===== src/rtl/pmem_arbiter.sv =====
// Round-robin arbiter that shares one physical-memory port between the I-cache and the D-cache.
// Only the grant state is registered; forwarding and response routing are combinational.
module pmem_arbiter (
    input  logic         clk,
    input  logic         reset,
    input  logic         i_read,
    input  logic         i_write,
    input  logic [15:0]  i_address,
    input  logic [127:0] i_wdata,
    output logic         i_resp,
    output logic [127:0] i_rdata,
    input  logic         d_read,
    input  logic         d_write,
    input  logic [15:0]  d_address,
    input  logic [127:0] d_wdata,
    output logic         d_resp,
    output logic [127:0] d_rdata,
    input  logic         pmem_resp,
    input  logic [127:0] pmem_rdata,
    output logic         pmem_read,
    output logic         pmem_write,
    output logic [15:0]  pmem_address,
    output logic [127:0] pmem_wdata
);

    typedef enum logic [1:0] {
        IDLE  = 2'd0,
        GNT_I = 2'd1,
        GNT_D = 2'd2
    } state_t;

    state_t state_r;
    state_t next_state_s;
    logic   last_r;        // 0: I-cache served last, 1: D-cache served last
    logic   next_last_s;
    logic   i_req_s;
    logic   d_req_s;

    assign i_req_s = i_read | i_write;
    assign d_req_s = d_read | d_write;

    // Read data goes to both clients; each qualifies it with its own resp.
    assign i_rdata = pmem_rdata;
    assign d_rdata = pmem_rdata;

    // Grant state and round-robin history; reset favours the I-cache on the first tie.
    always_ff @(posedge clk) begin
        if (reset) begin
            state_r <= IDLE;
            last_r  <= 1'b1;
        end else begin
            state_r <= next_state_s;
            last_r  <= next_last_s;
        end
    end

    // Next-state logic: a dropped request aborts the grant without touching the history.
    always_comb begin
        next_state_s = state_r;
        next_last_s  = last_r;
        case (state_r)
            IDLE: begin
                if (i_req_s && d_req_s) begin
                    next_state_s = last_r ? GNT_I : GNT_D;
                end else if (i_req_s) begin
                    next_state_s = GNT_I;
                end else if (d_req_s) begin
                    next_state_s = GNT_D;
                end else begin
                    next_state_s = IDLE;
                end
            end
            GNT_I: begin
                if (pmem_resp) begin
                    next_state_s = IDLE;
                    next_last_s  = 1'b0;
                end else if (i_req_s) begin
                    next_state_s = GNT_I;
                end else begin
                    next_state_s = IDLE;
                end
            end
            GNT_D: begin
                if (pmem_resp) begin
                    next_state_s = IDLE;
                    next_last_s  = 1'b1;
                end else if (d_req_s) begin
                    next_state_s = GNT_D;
                end else begin
                    next_state_s = IDLE;
                end
            end
            default: begin
                next_state_s = IDLE;
                next_last_s  = last_r;
            end
        endcase
    end

    // Forward the granted client's transfer; a write strobe overrides a simultaneous read.
    always_comb begin
        pmem_address = d_address;
        pmem_wdata   = d_wdata;
        pmem_read    = 1'b0;
        pmem_write   = 1'b0;
        i_resp       = 1'b0;
        d_resp       = 1'b0;
        case (state_r)
            GNT_I: begin
                pmem_address = i_address;
                pmem_wdata   = i_wdata;
                pmem_write   = i_write;
                pmem_read    = i_read & ~i_write;
                i_resp       = pmem_resp;
            end
            GNT_D: begin
                pmem_address = d_address;
                pmem_wdata   = d_wdata;
                pmem_write   = d_write;
                pmem_read    = d_read & ~d_write;
                d_resp       = pmem_resp;
            end
            IDLE: begin
                pmem_read  = 1'b0;
                pmem_write = 1'b0;
            end
            default: begin
                pmem_read  = 1'b0;
                pmem_write = 1'b0;
            end
        endcase
    end

endmodule


===== config.mk =====
export PLATFORM = asap7
export DESIGN_NAME = pmem_arbiter
export DESIGN_NICKNAME = d
export VERILOG_FILES = /design/src/rtl/pmem_arbiter.sv
export SDC_FILE = /design/constraint.sdc
export NUM_CORES = 1
export LEC_CHECK = 0
export BUFFER_PORTS_ARGS = -buffer_cell BUFx4_ASAP7_75t_R
export CAP_MARGIN = 25
export CORE_AREA = 3 3 25.1 25.3
export CORNER = BC
export CTS_CLUSTER_SIZE = 20
export DETAILED_ROUTE_END_ITERATION = 7
export DIE_AREA = 0 0 28.1 28.3
export PLACE_DENSITY = 0.47
export SLEW_MARGIN = 40
export SYNTH_ARGS = -nofsm -noshare
export SYNTH_HDL_FRONTEND = slang
export SYNTH_SLANG_ARGS = --single-unit

===== constraint.sdc =====
# times in ps, capacitances in fF
create_clock -name clk -period 160 [get_ports clk]
set_input_delay 24 -clock clk [delete_from_list [all_inputs] [get_ports clk]]
set_output_delay 24 -clock clk [all_outputs]
set_load 10 [all_outputs]

==> results.cfg, run 1 <==
[drt]
vias = 6662
post_drt_wl_per_cell_microns = 4.565
drtIter0Drc = 89
ant_nets = 0
route.detailed.drc = 0
drt-total-wl_microns = 4515
viasPerCell = 6.736
first_pass_iters = 4

[clock_tree]
path_clk_slew_ps = 7
h-tree-depth = 1
clockRootBuffer = BUFx8
cts_tree = built
clockBufferDepth = 2
clock_sinks = 3
cts-hold-fix-buffers = 0
cts_made_buffers = 3
clock_latency_ps = 31

[synthesis]
syn_nets = 1042
yosysWarnings = 1
avgSynthCellArea_sq_um = 0.08437
ys.flop_type = DFFHQNx1
async_reset_ff_share_pct = 0
synth_cells = 619
yosysTopAreaCellShare_pct = 38.67
yosys.area.top_type = BUFx2
syn-cell-area_sq_um = 52.23
ys_ff_latch = 3
synth_common_cells = BUFx2, AND3x1, AO21x1
yosysMostFrequentCell = BUFx2
synth_cell_types = 18
seq_area_frac_synth_pct = 1.675
synth_area_leaders = BUFx2, AND3x1, AO21x1

[sta]
whs_ps = 14.48
max_freq_ghz = 4.540
setup_tns_ps = -8043
rsz0062_at_grt = yes
setup_ws_ps = -60.25
fin_skew_ps = 0.2946
finalMaxSlewViolations = 0
tightest_slew_ps = 43.30
period_needed_ps = 220.3
setup_viol = 148
hold_viol = 0
slew_headroom_pct = 86.47
timing.final.crit_share_pct = 137.7

[grt]
grt_max_degree = 32
grt_pass1_vias = 6310
grt_pass1_wl_microns = 5556
grt_util_all_layers_pct = 6.143
gr-total-overflow = 0

[place]
port_buffers = 442
globalplace.congestion = 0.5553
placed_cells = 955
place.detailed.hpwl_microns = 3926

[outcome]
violations = negative setup slack
status = complete, but fails checks

[setup_path]
cp.arrival_ps = 196
end_kind = output port
reg2reg_depth = 6
setup.worst_path.end = pmem_read
cp-start-kind = flip-flop
cp_cell_sequence = BUFx12f -> BUFx6f -> BUFx12f -> AND2x4 -> AO32x2 -> BUFx6f
path_max_fanout = 8
cp.required_ps = 136
r2r_slack_ps = 0.03
crit_type = reg -> out
max_stage_delay_ps = 56
r2r-start = state_r[0]
worstSetupStartpoint = state_r[1]
reg2reg_to = last_r
slowest_stage = DFFHQNx3

[power]
vdd_drop_max_v = 0.01148
p_per_area_nw_per_um2 = 26640
p_leak_uw = 0.07987
finalPower_uw = 2646

[floorplan]
die_h_microns = 28.30
die_x_microns = 28.10
rows = 81
core_area_sq_um = 481.8
die_area_sq_um = 795.2
ios = 827
start_util_pct = 10.84

[hold_path]
hold_class = in -> reg
worstHoldStart = reset

[final_layout]
post-route-util_pct = 20.61
area_growth_pct = 90.17
drive_above_1_share_pct = 80.77
final_cells = 989
layout.nets = 1251
antenna_cells = 0

[job]
maxCapViolCount = 0
## cell usage in the layout (no fill, tap or decap), drive strengths merged
cell    instances
BUF           512
AO32            1
AOI21           1
AND2            2
NAND2           1
AOI211          1
AO21          147
OAI21           1
INV             6
OA211           2
DFFHQN          3
OA21            2
AND3          148
## registers in the layout, indices dropped and copies added, names as in the netlist
signal	cells
state_r	2
last_r	1
## through the flow
stage / worst slack (ps) / area (sq um)
after detailed placement: -40.43 / 84.51
after global routing: -66.97 / 99.32
final: -60.25 / 99.32
after CTS: -58.73 / 95.41
after floorplan: -8.313 / 53.54
after global placement: -39.67 / 84.51
## worst min path at each step
stage / to / cells past startpoint
floorplan: state_r[0] / 2
global placement: state_r[0] / 1
detailed placement: state_r[0] / 1
CTS: state_r[0] / 3
global route: state_r[0] / 3
finish: state_r[0] / 3
## timing repair
action                                  CTS  global route
pin swaps                                51            67
setup buffers                             7            12
resized for setup                       327            56
cloned                                    9             9
endpoints found under the setup margin  148           148
## logic make-up (layout without fill, tap and decap cells)
kind of cell | count (synthesis) | in the layout | synth area share (%)
flip-flops | 3 | 3 | 1.675
AO/OA/AOI/OAI | 155 | 155 | 28.22
buffers and inverters | 310 | 518 | 44.70
AND/OR/NAND/NOR | 151 | 151 | 25.40
## worst max-delay path: cells and delay by family, from the launching register on
family | cells | cell delay, ps
simple gates | 1 | 14
flops | 1 | 56
compound gates | 1 | 25
buf+inv | 4 | 65
## layer usage
metal  GRT usage, %  wire (microns)
M7           0.1126              10
M6            1.834             129
M5            6.070             800
M4            7.022             967
M3            7.886            1295
M2            9.492            1312
## power breakdown
part           leakage (uW)  switching, uW  internal (uW)
sequential         0.000542           5.67           36.0
combinational        0.0788           1270           1220
clock              0.000500           18.3           92.1
total                0.0799           1300           1350
## final cells by class
cell class / count / area, sq um
timing repair buffer: 508 / 63.48
sequential: 3 / 0.9040
clock buffer: 4 / 0.5978
inverter: 6 / 0.3353
fill: 2064 / 382.5
multi-input combinational: 306 / 29.28
tap: 162 / 4.724
Note: power is estimated with default switching activity, not from simulation.
==> inputs of run 2 (changes only) <==
--- a/config.mk
+++ b/config.mk
@@ -7,12 +7,14 @@
 export LEC_CHECK = 0
 export BUFFER_PORTS_ARGS = -buffer_cell BUFx4_ASAP7_75t_R
 export CAP_MARGIN = 25
-export CORE_AREA = 3 3 25.1 25.3
+export CELL_PAD_IN_SITES_DETAIL_PLACEMENT = 0
+export CELL_PAD_IN_SITES_GLOBAL_PLACEMENT = 1
+export CORE_AREA = 3 3 25.4 25.6
 export CORNER = BC
 export CTS_CLUSTER_SIZE = 20
 export DETAILED_ROUTE_END_ITERATION = 7
-export DIE_AREA = 0 0 28.1 28.3
-export PLACE_DENSITY = 0.47
+export DIE_AREA = 0 0 28.4 28.6
+export PLACE_DENSITY = 0.68
 export SLEW_MARGIN = 40
 export SYNTH_ARGS = -nofsm -noshare
 export SYNTH_HDL_FRONTEND = slang
==> constraint.sdc (replaced) <==
# times in ps, capacitances in fF
create_clock -name clk -period 260 [get_ports clk]
set_input_delay 39 -clock clk [delete_from_list [all_inputs] [get_ports clk]]
set_output_delay 39 -clock clk [all_outputs]
set_load 10 [all_outputs]
==> results.cfg, run 2 (synthesis gave the netlist of run 1 again) <==
[drt]
drt-total-wl_microns = 4100
wl_m4_microns = 902
post_drt_wl_per_cell_microns = 4.311
first_pass_iters = 3
ant_nets = 0
wl_m2_microns = 981
route.detailed.drc = 0
drtIter0Drc = 123
vias = 6349
wl_m3_microns = 1352
viasPerCell = 6.676

[final_layout]
regArea_sq_um = 0.9185
layout.nets = 1211
drive_above_1_share_pct = 69.38
multi_input_area_sq_um = 28.01
largest_reg_flops = 2
largest-register = state_r
final_cells = 951
n_fill_cell = 2019
post-route-util_pct = 16.90
top_regs = state_r (2), last_r (1)
area_growth_pct = 60.19
final_common_cell = BUFx4
antenna_cells = 0
layout_common_cells = BUFx4, AND3x1, AO21x1

[floorplan]
start_util_pct = 10.55
die_h_microns = 28.60
rows = 82
die_x_microns = 28.40
ios = 827
core_area_sq_um = 495.0
die_area_sq_um = 812.2

[place]
port_buffers = 442
place.detailed.hpwl_microns = 3649
placed_cells = 939
place_ws_ps = 26.87
globalplace.congestion = 0.5462

[clock_tree]
clock_latency_ps = 31
cts_made_buffers = 3
clockBufferDepth = 2
h-tree-depth = 1
cts_tree = built
clockRootBuffer = BUFx8
path_clk_slew_ps = 6
cts-hold-fix-buffers = 0
clock_sinks = 3

[sta]
period_needed_ps = 261.0
max_freq_ghz = 3.831
hold_viol = 0
setup_ws_ps = -1.007
fin_skew_ps = 0.3836
tightest_slew_ps = 141.6
setup_tns_ps = -1.155
finalMaxSlewViolations = 0
slew_headroom_pct = 55.73
rsz0062_at_grt = yes
timing.final.crit_share_pct = 100.4
setup_viol = 2

[setup_path]
worstSetupStartpoint = state_r[0]
path_max_fanout = 57
r2r_slack_ps = 101
max_stage_delay_ps = 44
crit_family = buffers and inverters
reg2reg_to = state_r[1]
crit_type = reg -> out
cp-start-kind = flip-flop
cp_cell_sequence = INVx3 -> BUFx6f -> AND3x1 -> AO21x2 -> BUFx4
critPathBufInv = 3
worstSetupPathDepth = 5
cp.arrival_ps = 222
setup.worst_path.end = pmem_wdata[96]
slowest_stage = DFFHQNx2
r2r-start = state_r[1]
cp.required_ps = 221
end_kind = output port
reg2reg_depth = 4

[power]
power.net_switching_uw = 731.9
pwr-share-comb_pct = 93.0
finalPower_uw = 1348
vdd_drop_max_v = 0.003528
p_seq_share_pct = 1.9
swShare_pct = 54.30
p_per_area_nw_per_um2 = 16110
p_clk_share_pct = 5.0
p_int_uw = 615.8
p_leak_uw = 0.05804

[grt]
grt_max_degree = 58
grt_util_all_layers_pct = 5.508
grt_pass1_wl_microns = 5121
grt_pass1_vias = 6209
gr-total-overflow = 0

[outcome]
violations = negative setup slack
status = complete, but fails checks

[job]
maxCapViolCount = 0

[hold_path]
hold_class = in -> reg
-- run 2: through the flow --
step	hold WS, ps	area, sq um
floorplan	42.94	52.23
CTS	31.56	82.16
global route	32.90	83.66
global placement	46.09	81.14
finish	32.39	83.66
detailed placement	46.72	81.14
-- run 2: area by class of cell --
cell class / instances / share of cell area, %
Timing Repair Buffer: 468 / 58.63
Multi-Input combinational cell: 306 / 33.48
Tap cell: 164 / 5.716
Sequential cell: 3 / 1.098
Clock buffer: 4 / 0.7145
Inverter: 6 / 0.3660
-- run 2: how the worst min path moves through the flow --
| stage | to | cells past startpoint | slack, ps | from |
|---|---|---|---|---|
| after floorplan | state_r[0] | 1 | 43 | last_r |
| after global placement | state_r[0] | 1 | 46 | last_r |
| after detailed placement | state_r[0] | 1 | 47 | last_r |
| after CTS | state_r[0] | 3 | 32 | reset |
| after global routing | state_r[0] | 3 | 33 | reset |
| final | state_r[0] | 3 | 32 | reset |
-- run 2: worst register-to-register path: stages, from the launching register on --
cell and delay (ps):
DFFHQNx3 54, BUFx6f 21, BUFx6f 32, OA211x2 28, OA21x2 15
-- run 2: per-layer routing --
metal,vias up,share of wire (%),GRT usage (%)
M4,536,22,6.226
M5,196,18,5.510
M6,12,2.8,1.660
M7,-,0,0
M1,2190,-,-
M3,602,33,8.238
M2,2813,24,7.234
-- run 2: timing repair --
item | 4_1_cts | 5_1_grt
cloned | 1 | 2
endpoints found under the setup margin | 34 | 102
setup buffers | 0 | 5
pin swaps | 0 | 18
gates resized for setup | 7 | 32
endpoints found under the hold margin | 0 | 0
-- run 2: power groups by stage --
stage               Sequential (uW)  Combinational, uW  Clock (uW)
floorplan                      24.6               1160           0
global placement               26.2               1240           0
detailed placement             26.3               1240           0
CTS                            26.5               1240        68.2
global route                   26.3               1290        69.1
finish                         26.1               1250        67.8
==> inputs of run 3 (changes only) <==
--- a/config.mk
+++ b/config.mk
@@ -14,7 +14,7 @@
 export CTS_CLUSTER_SIZE = 20
 export DETAILED_ROUTE_END_ITERATION = 7
 export DIE_AREA = 0 0 28.4 28.6
-export PLACE_DENSITY = 0.68
+export PLACE_DENSITY = 0.67
 export SLEW_MARGIN = 40
 export SYNTH_ARGS = -nofsm -noshare
 export SYNTH_HDL_FRONTEND = slang
==> results.cfg, run 3 (synthesis gave the netlist of run 1 again) <==
[setup_path]
end_kind = output port
crit_type = reg -> out
crit_family = flip-flops
cp.required_ps = 221
critPathBufInv = 2
path_max_fanout = 51
cp_cell_sequence = BUFx6f -> AND3x1 -> AO21x1 -> BUFx4
slowest_stage = DFFHQNx3
max_stage_delay_ps = 53
cp.arrival_ps = 221
cp-start-kind = flip-flop

[drt]
drtIter0Drc = 108
vias = 6297
route.detailed.drc = 0
viasPerCell = 6.635
drt-total-wl_microns = 4113
first_pass_iters = 4
post_drt_wl_per_cell_microns = 4.334
ant_nets = 0

[floorplan]
die_x_microns = 28.40
core_area_sq_um = 495.0
die_h_microns = 28.60
ios = 827
rows = 82
die_area_sq_um = 812.2
start_util_pct = 10.55

[final_layout]
largest_reg_flops = 2
area_growth_pct = 58.96
final_common_cell = BUFx4
antenna_cells = 0
layout.nets = 1209
largest-register = state_r
layout_common_cells = BUFx4, AND3x1, AO21x1
fin_area_sq_um = 83.02
final_cells = 949
drive_above_1_share_pct = 69.17
top_regs = state_r (2), last_r (1)

[clock_tree]
clock_latency_ps = 31
clock_sinks = 3
clockRootBuffer = BUFx8
cts_tree = built
cts_made_buffers = 3
path_clk_slew_ps = 7
cts-hold-fix-buffers = 0
h-tree-depth = 1
clockBufferDepth = 2

[place]
port_buffers = 442
dpl-instance-area_sq_um = 81.49
place_ws_ps = 18.82
place.detailed.hpwl_microns = 3726
placed_cells = 941
globalplace.congestion = 0.5639

[sta]
tightest_slew_ps = 136.0
timing.final.crit_share_pct = 99.93
hold_viol = 0
setup_ws_ps = 0.1750
fin_skew_ps = 0.4868
slew_headroom_pct = 57.50
setup_viol = 0
max_freq_ghz = 3.849
whs_ps = 32.76
period_needed_ps = 259.8
rsz0062_at_grt = yes
finalMaxSlewViolations = 0

[power]
p_per_area_nw_per_um2 = 16090
p_clk_share_pct = 5.1
finalPower_uw = 1336
p_seq_share_pct = 1.9
pwr-share-comb_pct = 92.9
vdd_drop_max_v = 0.003014
swShare_pct = 54.49
power.net_switching_uw = 728.0
p_leak_uw = 0.05682
p_int_uw = 608.0

[grt]
grt_max_degree = 52
gr-total-overflow = 0
grt_util_all_layers_pct = 5.587
grt_pass1_wl_microns = 5176
grt_pass1_vias = 6267

[job]
maxCapViolCount = 0

[hold_path]
hold_class = in -> reg

[outcome]
status = complete, no violations
==> run 3: changes by cell type in the layout (fill, tap and decap cells not counted), moves of 2 or more <==
cell / before / now
BUFx10: 0 / 2
BUFx12f: 5 / 2
BUFx3: 13 / 10
BUFx4f: 13 / 6
BUFx4: 426 / 437
BUFx6f: 11 / 9
==> run 3: final cells by class <==
type	count	area (sq um)
Clock buffer	4	0.5978
Fill cell	2074	411.9
Inverter	6	0.2916
Multi-Input combinational cell	306	28.01
Sequential cell	3	0.9185
Tap cell	164	4.782
Timing Repair Buffer	466	48.42
==> run 3: routing by layer <==
metal  track usage [%]  wire length (microns)
M4               7.047                   1021
M2               6.843                    898
M3               8.943                   1435
M6               1.577                    112
M5               4.694                    645
M7                   0                      0
==> run 3: final timing paths <==
kind / start / to / slack, ps / cells past startpoint
setup reg to reg: state_r[0] / last_r / 114 / 5
hold reg to reg: last_r / state_r[0] / 49 / 1
setup / recovery: state_r[1] / pmem_wdata[64] / 0.2 / 4
hold / removal: reset / state_r[0] / 33 / 3
==> run 3: worst register-to-register path: stages, from the launching register on <==
cell and delay [ps]:
DFFHQNx2 45, INVx3 13, BUFx6f 19, BUFx3 22
OA211x2 28, AOI21x1 9
==> run 3: timing repair <==
action,in CTS,in global routing
setup buffers,2,1
gates resized for setup,0,14
cloned,0,1
endpoints found under the setup margin,86,73
==> run 3: power groups by stage <==
stage / Clock (uW) / Sequential (uW) / Combinational (uW)
floorplan: 0 / 24.6 / 1160
global placement: 0 / 26.5 / 1240
detailed placement: 0 / 26.6 / 1240
CTS: 68.6 / 26.3 / 1250
global route: 70.6 / 26.3 / 1280
finish: 68.4 / 26.0 / 1240
==> run 3: through the flow <==
step / setup TNS [ps] / util, %
finish: 0 / 16.77
global route: -3.373 / 16.77
CTS: 0 / 16.63
detailed placement: 0 / 16.46
global placement: 0 / 16.46
floorplan: 0 / -
